--- src/rtl/csr_regfile_if.sv ---
// CPU-side request/response bundle between the APB4 slave and csr_regfile.
// The slave side issues single-cycle requests; the register file returns registered acks.
interface csr_regfile_if #(
   parameter int ADDR_WIDTH = 5,
   parameter int DATA_WIDTH = 32
);
   logic                  cpuif_req;
   logic                  cpuif_req_is_wr;
   logic [ADDR_WIDTH-1:0] cpuif_addr;
   logic [DATA_WIDTH-1:0] cpuif_wr_data;
   logic [DATA_WIDTH-1:0] cpuif_wr_biten;
   logic                  cpuif_rd_ack;
   logic                  cpuif_rd_err;
   logic [DATA_WIDTH-1:0] cpuif_rd_data;
   logic                  cpuif_wr_ack;
   logic                  cpuif_wr_err;

   modport master (
      output cpuif_req, cpuif_req_is_wr, cpuif_addr, cpuif_wr_data, cpuif_wr_biten,
      input  cpuif_rd_ack, cpuif_rd_err, cpuif_rd_data, cpuif_wr_ack, cpuif_wr_err
   );

   modport slave (
      input  cpuif_req, cpuif_req_is_wr, cpuif_addr, cpuif_wr_data, cpuif_wr_biten,
      output cpuif_rd_ack, cpuif_rd_err, cpuif_rd_data, cpuif_wr_ack, cpuif_wr_err
   );
endinterface

--- src/rtl/csr_regfile.sv ---
// Software-visible configuration: ID, scratch, control, W1C interrupt status/mask and a
// compare timer. Every request is answered by a registered ack on the following cycle.
module csr_regfile #(
   parameter int ADDR_WIDTH = 5,
   parameter int DATA_WIDTH = 32
) (
   input  logic                clk,
   input  logic                rst,
   csr_regfile_if.slave        cpuif,
   input  logic [6:0]          hw_event,
   output logic                ctrl_enable,
   output logic                irq
);
   localparam int IW = ADDR_WIDTH - 2;
   localparam logic [DATA_WIDTH-1:0] ID_VAL  = DATA_WIDTH'(32'hC5A0_0001);
   localparam logic [DATA_WIDTH-1:0] CMP_RST = '1;

   function automatic logic [DATA_WIDTH-1:0] merge(input logic [DATA_WIDTH-1:0] old_v,
                                                   input logic [DATA_WIDTH-1:0] wd,
                                                   input logic [DATA_WIDTH-1:0] be);
      return (old_v & ~be) | (wd & be);
   endfunction

   logic [IW-1:0] idx;
   logic          hit_id, hit_scr, hit_ctrl, hit_sts, hit_mask, hit_cnt, hit_cmp, mapped;
   logic          wr_req, rd_req, wr_err, rd_err, wr_ok;
   logic [DATA_WIDTH-1:0] wd_be;
   logic          addr_lsb_unused;

   logic [DATA_WIDTH-1:0] scratch_q, scratch_d;
   logic [1:0]            ctrl_q, ctrl_d;
   logic [7:0]            status_q, status_d;
   logic [7:0]            mask_q, mask_d;
   logic [DATA_WIDTH-1:0] cnt_q, cnt_d;
   logic [DATA_WIDTH-1:0] cmp_q, cmp_d;
   logic                  timer_clr, timer_match;

   logic                  rd_ack_q, rd_err_q, wr_ack_q, wr_err_q;
   logic [DATA_WIDTH-1:0] rd_data_q, rd_data_d, rd_val;

   assign idx             = cpuif.cpuif_addr[ADDR_WIDTH-1:2];
   assign addr_lsb_unused = ^cpuif.cpuif_addr[1:0];

   assign hit_id   = (idx == IW'(0));
   assign hit_scr  = (idx == IW'(1));
   assign hit_ctrl = (idx == IW'(2));
   assign hit_sts  = (idx == IW'(3));
   assign hit_mask = (idx == IW'(4));
   assign hit_cnt  = (idx == IW'(5));
   assign hit_cmp  = (idx == IW'(6));
   assign mapped   = hit_id | hit_scr | hit_ctrl | hit_sts | hit_mask | hit_cnt | hit_cmp;

   assign wr_req = cpuif.cpuif_req & cpuif.cpuif_req_is_wr;
   assign rd_req = cpuif.cpuif_req & ~cpuif.cpuif_req_is_wr;
   assign wr_err = wr_req & (hit_id | hit_cnt | ~mapped);
   assign rd_err = rd_req & ~mapped;
   assign wr_ok  = wr_req & ~wr_err;
   assign wd_be  = cpuif.cpuif_wr_data & cpuif.cpuif_wr_biten;

   always_comb begin
      scratch_d   = scratch_q;
      ctrl_d      = ctrl_q;
      status_d    = status_q;
      mask_d      = mask_q;
      cnt_d       = cnt_q;
      cmp_d       = cmp_q;
      timer_clr   = 1'b0;
      timer_match = 1'b0;

      if (wr_ok && hit_scr)
         scratch_d = merge(scratch_q, cpuif.cpuif_wr_data, cpuif.cpuif_wr_biten);
      if (wr_ok && hit_ctrl) begin
         ctrl_d    = (ctrl_q & ~cpuif.cpuif_wr_biten[1:0]) | wd_be[1:0];
         timer_clr = wd_be[2];
      end
      if (wr_ok && hit_mask)
         mask_d = (mask_q & ~cpuif.cpuif_wr_biten[7:0]) | wd_be[7:0];
      if (wr_ok && hit_cmp)
         cmp_d = merge(cmp_q, cpuif.cpuif_wr_data, cpuif.cpuif_wr_biten);

      // Clear wins over both increment and match; the timer runs on the registered enable.
      if (timer_clr) begin
         cnt_d = '0;
      end else if (ctrl_q[1]) begin
         if (cnt_q == cmp_q) begin
            cnt_d       = '0;
            timer_match = 1'b1;
         end else begin
            cnt_d = cnt_q + DATA_WIDTH'(1);
         end
      end

      // Hardware sets are OR'ed in after the W1C so they win on the same bit.
      if (wr_ok && hit_sts)
         status_d = status_q & ~wd_be[7:0];
      status_d = status_d | {timer_match, hw_event};
   end

   always_comb begin
      rd_val = '0;
      if (hit_id)        rd_val = ID_VAL;
      else if (hit_scr)  rd_val = scratch_q;
      else if (hit_ctrl) rd_val = DATA_WIDTH'(ctrl_q);
      else if (hit_sts)  rd_val = DATA_WIDTH'(status_q);
      else if (hit_mask) rd_val = DATA_WIDTH'(mask_q);
      else if (hit_cnt)  rd_val = cnt_q;
      else if (hit_cmp)  rd_val = cmp_q;
      rd_data_d = (rd_req && !rd_err) ? rd_val : '0;
   end

   always_ff @(posedge clk or posedge rst) begin
      if (rst) begin
         scratch_q <= '0;
         ctrl_q    <= '0;
         status_q  <= '0;
         mask_q    <= '0;
         cnt_q     <= '0;
         cmp_q     <= CMP_RST;
         rd_ack_q  <= 1'b0;
         rd_err_q  <= 1'b0;
         rd_data_q <= '0;
         wr_ack_q  <= 1'b0;
         wr_err_q  <= 1'b0;
      end else begin
         scratch_q <= scratch_d;
         ctrl_q    <= ctrl_d;
         status_q  <= status_d;
         mask_q    <= mask_d;
         cnt_q     <= cnt_d;
         cmp_q     <= cmp_d;
         rd_ack_q  <= rd_req;
         rd_err_q  <= rd_err;
         rd_data_q <= rd_data_d;
         wr_ack_q  <= wr_req;
         wr_err_q  <= wr_err;
      end
   end

   assign cpuif.cpuif_rd_ack  = rd_ack_q;
   assign cpuif.cpuif_rd_err  = rd_err_q;
   assign cpuif.cpuif_rd_data = rd_data_q;
   assign cpuif.cpuif_wr_ack  = wr_ack_q;
   assign cpuif.cpuif_wr_err  = wr_err_q;

   assign ctrl_enable = ctrl_q[0];
   assign irq         = |(status_q & mask_q);
endmodule
--- src/flat_wrapper.sv ---
// flat-port wrapper written by rule: the top's interface ports become plain ports
module csr_regfile_flat 
#(
   parameter int ADDR_WIDTH = 5,
   parameter int DATA_WIDTH = 32
)
  (clk, rst, hw_event, ctrl_enable, irq, cpuif_cpuif_req, cpuif_cpuif_req_is_wr, cpuif_cpuif_addr, cpuif_cpuif_wr_data, cpuif_cpuif_wr_biten, cpuif_cpuif_rd_ack, cpuif_cpuif_rd_err, cpuif_cpuif_rd_data, cpuif_cpuif_wr_ack, cpuif_cpuif_wr_err);
  csr_regfile_if #(.ADDR_WIDTH(ADDR_WIDTH), .DATA_WIDTH(DATA_WIDTH)) cpuif_i ();
  input  logic clk;
  input  logic rst;
  input  logic [6:0] hw_event;
  output logic ctrl_enable;
  output logic irq;
  input wire logic [$bits(cpuif_i.cpuif_req)-1:0] cpuif_cpuif_req;
  input wire logic [$bits(cpuif_i.cpuif_req_is_wr)-1:0] cpuif_cpuif_req_is_wr;
  input wire logic [$bits(cpuif_i.cpuif_addr)-1:0] cpuif_cpuif_addr;
  input wire logic [$bits(cpuif_i.cpuif_wr_data)-1:0] cpuif_cpuif_wr_data;
  input wire logic [$bits(cpuif_i.cpuif_wr_biten)-1:0] cpuif_cpuif_wr_biten;
  output wire logic [$bits(cpuif_i.cpuif_rd_ack)-1:0] cpuif_cpuif_rd_ack;
  output wire logic [$bits(cpuif_i.cpuif_rd_err)-1:0] cpuif_cpuif_rd_err;
  output wire logic [$bits(cpuif_i.cpuif_rd_data)-1:0] cpuif_cpuif_rd_data;
  output wire logic [$bits(cpuif_i.cpuif_wr_ack)-1:0] cpuif_cpuif_wr_ack;
  output wire logic [$bits(cpuif_i.cpuif_wr_err)-1:0] cpuif_cpuif_wr_err;
  assign cpuif_i.cpuif_req = cpuif_cpuif_req;
  assign cpuif_i.cpuif_req_is_wr = cpuif_cpuif_req_is_wr;
  assign cpuif_i.cpuif_addr = cpuif_cpuif_addr;
  assign cpuif_i.cpuif_wr_data = cpuif_cpuif_wr_data;
  assign cpuif_i.cpuif_wr_biten = cpuif_cpuif_wr_biten;
  assign cpuif_cpuif_rd_ack = cpuif_i.cpuif_rd_ack;
  assign cpuif_cpuif_rd_err = cpuif_i.cpuif_rd_err;
  assign cpuif_cpuif_rd_data = cpuif_i.cpuif_rd_data;
  assign cpuif_cpuif_wr_ack = cpuif_i.cpuif_wr_ack;
  assign cpuif_cpuif_wr_err = cpuif_i.cpuif_wr_err;
  csr_regfile #(.ADDR_WIDTH(ADDR_WIDTH), .DATA_WIDTH(DATA_WIDTH)) u_core (.clk(clk), .rst(rst), .cpuif(cpuif_i), .hw_event(hw_event), .ctrl_enable(ctrl_enable), .irq(irq));
endmodule
--- config.mk ---
export PLATFORM = ihp-sg13g2
export DESIGN_NAME = csr_regfile_flat
export DESIGN_NICKNAME = d
export VERILOG_FILES = /design/src/rtl/csr_regfile_if.sv /design/src/rtl/csr_regfile.sv /design/src/flat_wrapper.sv
export SDC_FILE = /design/constraint.sdc
export NUM_CORES = 1
export LEC_CHECK = 0
export BUFFER_PORTS_ARGS = -buffer_cell sg13g2_buf_2
export CAP_MARGIN = 20
export CELL_PAD_IN_SITES_DETAIL_PLACEMENT = 2
export CELL_PAD_IN_SITES_GLOBAL_PLACEMENT = 2
export CORE_MARGIN = 17
export CORE_UTILIZATION = 43
export DETAILED_ROUTE_END_ITERATION = 16
export HOLD_SLACK_MARGIN = 0.08
export PLACE_DENSITY_LB_ADDON = 0.1
export SLEW_MARGIN = 0
export SYNTH_ARGS = -nofsm -noshare
export SYNTH_HDL_FRONTEND = slang
export SYNTH_SLANG_ARGS = --single-unit
--- constraint.sdc ---
create_clock -name clk -period 7 [get_ports clk]
set_clock_uncertainty 0.15 [all_clocks]
set_input_delay 0.7 -clock clk [delete_from_list [all_inputs] [get_ports clk]]
set_output_delay 0.7 -clock clk [all_outputs]
set_load 0.01 [all_outputs]
==> metrics.yaml <==
status:
  status: "complete, but fails checks"
  violations: "fanout limit"
placement:
  dpl_cell_area_mm2: 0.0152
  port_buffers: 115
  gp_congestion: 0.508
  dpl.hpwl_um: 26800
logic_synthesis:
  ys_warn_count: 1
  syn_nets: 871
  synth_cell_types: 32
  ys_ff_latch: 150
  yosysSeqAreaShare: 0.514
  yosysTopAreaCell: "dfrbpq_1"
  syn_area_mm2: 0.0143
  synth.top_cell.area_share: 0.514
  syn-instance-count: 791
  syn_avg_cell_area_um2: 18.1
  synth_area_leaders: "dfrbpq_1 (51%), mux2_1 (12%), nand2_1 (4.7%)"
finish:
  seqCellArea_mm2: 0.00735
  diodes: 0
  multi_input_area_mm2: 0.00609
  design_area_mm2: 0.0168
  syn_to_final_growth_pct: 17.6
  fin_nets: 1045
  fill_cells: 1954
  final_common_cell: "dfrbpq_1"
  final_cell_mix: "dfrbpq_1 (150), buf_2 (115), mux2_1 (95), nand2_1 (93), buf_1 (72)"
  drive_gt1_frac: 0.178
  utilization: 0.520
drt:
  wl_metal4_um: 619
  avgRoutedWirePerCell_um: 35.7
  firstDrtPassIters: 4
  drtIter0Drc: 378
  wl_metal2_um: 19000
  num_vias: 6407
  routed_wl_um: 34700
  vias_per_cell: 6.58
  ant_nets: 0
  drc: 0
  wl_metal3_um: 15100
timing:
  final_hold_viol_count: 0
  slew_headroom: 0.790
  layout_worst_path_cycle_share: 0.335
  timing.hold.ws_ns: 0.166
  period_minus_slack_ns: 2.35
  tns_ns: 0
  drv_slew: 0
  setup_viol: 0
  tightest_slew_ns: 0.526
  grt_setup_unrepaired: "no"
  drv_fanout: 1
  fmax_mhz: 426
global_route:
  antenna_found_initial: 0
  grt-ovfl-total: 0
  grt_pass1_vias: 7136
  grt_usage: 0.0996
  grt_max_degree: 17
  grt_pass1_wl_um: 53800
clocking:
  clk_pin_slew_ns: 0.03
  h-tree-depth: 5
  cts_setup_buffers: 0
  cts_sinks: 150
  cts_tree: "built"
  root_buffer: "buf_8"
  cts_max_path_buffers: 3
  cts_hold_buffers: 0
  clock_latency_ns: 0.37
  cts_buffers: 49
  ctsResizeCount: 0
worst_hold_path:
  hp-class: "reg -> reg"
worst_setup_path:
  critPathMaxFanout: 8
  critPathKind: "in -> reg"
  end_kind: "register"
  startpoint_type: "input pin"
  crit_arrival_ns: 2.45
  required_ns: 7.10
floorplan:
  dieArea_mm2: 0.0468
  die_h_um: 216
  ios: 118
  taps: 0
  die_w_um: 216
  num_rows: 47
  initial_core_util: 0.442
  coreArea_mm2: 0.0323
power:
  peakVddDrop_uv: 2740
  intPower_w: 0.00209
  p_switching_w: 0.000486
  clock_power_share: 0.383
  combPwrFrac: 0.087
  sequentialPowerShare: 0.530
  switching_share: 0.189
  p_per_area_mw_per_mm2: 153
  power.leakage_nw: 1060
run:
  maxCapViolations: 0
-- final timing paths --
path / slack [ns] / cells after the start / endpoint / startpoint
hold / removal: 0.17 / 1 / u_core.scratch_q[14] / u_core.scratch_q[14]
max in group asynchronous: 4.91 / 7 / u_core.cpuif.cpuif_rd_data[23] / rst
setup reg to reg: 4.86 / 7 / u_core.cnt_q[25] / u_core.cnt_q[10]
min in group asynchronous: 0.51 / 2 / u_core.cpuif.cpuif_rd_data[15] / rst
hold reg to reg: 0.17 / 1 / u_core.scratch_q[14] / u_core.scratch_q[14]
setup / recovery: 4.65 / 8 / u_core.scratch_q[9] / cpuif_cpuif_addr[2]
-- cell type report --
cell class,count,area share
sequential,150,0.437
multi-input combinational,534,0.363
timing repair buffer,187,0.0932
clock buffer,49,0.0895
inverter,43,0.0139
clock inverter,10,0.00324
-- cell families after synthesis --
kind of cell	Yosys count	synth area share
AND/OR/NAND/NOR	258	0.160
flip-flops	150	0.514
AO/OA/AOI/OAI	143	0.107
buffers and inverters	107	0.0591
multiplexers	95	0.121
XOR/XNOR	38	0.0386
-- synthesized netlist by cell type --
cell      number
a21o_1         9
a21oi_1       41
a221oi_1      31
buf_8          4
buf_1         31
and2_1         8
nor3_2         2
mux2_1        95
nand2_1       93
nand3_1       20
a22oi_1       20
inv_1         43
nor4_2         2
o21ai_1       42
xor2_1         1
nand2b_2       1
and3_1         4
nand2b_1       8
dfrbpq_1     150
nand4_1        8
or2_1         10
nor2_2         2
nor2b_1        6
nor3_1         1
and4_1         3
nor4_1        10
buf_2         24
nand2_2        2
nor2_1        53
buf_4          5
or3_1         25
xnor2_1       37
-- worst max-delay path, cell delays in order --
cell and delay (ns):
buf_2 0.08, buf_1 0.16, nor2b_1 0.37, and3_1 0.35, buf_1 0.28, buf_1 0.22
nand2_1 0.12, mux2_1 0.15
-- power groups by stage --
stage | Sequential [W] | Clock (W) | Combinational, W
CTS | 0.00137 | 0.000992 | 0.000227
detailed placement | 0.00138 | 0 | 0.000224
global placement | 0.00137 | 0 | 0.000212
finish | 0.00137 | 0.000985 | 0.000224
floorplan | 0.00135 | 0 | 0.000165
global route | 0.00138 | 0.00104 | 0.000249
-- per-stage QoR --
stage | total power (W) | setup WS [ns] | cells
floorplan | 0.00151 | 3.39 | 791
global placement | 0.00158 | 4.35 | 914
detailed placement | 0.00160 | 4.28 | 914
CTS | 0.00259 | 4.66 | 973
global route | 0.00266 | 4.52 | 973
finish | 0.00257 | 4.65 | 973
-- per-layer routing --
metal | global-route usage | share of wire
Metal5 | 0 | 0
Metal4 | 0.00187 | 0.018
Metal3 | 0.152 | 0.43
Metal2 | 0.257 | 0.55
-- registers in the layout (all words and copies together), names as in the netlist --
signal and flops:
u_core.cnt_q 32, u_core.cpuif.cpuif_rd_ack 1, u_core.cpuif.cpuif_rd_err 1, u_core.status_q 8, u_core.cpuif.cpuif_wr_ack 1, u_core.mask_q 8
u_core.ctrl_q 2, u_core.cpuif.cpuif_rd_data 32, u_core.scratch_q 32, u_core.cpuif.cpuif_wr_err 1, u_core.cmp_q 32
No activity file was read; power rests on OpenSTA's default activity.
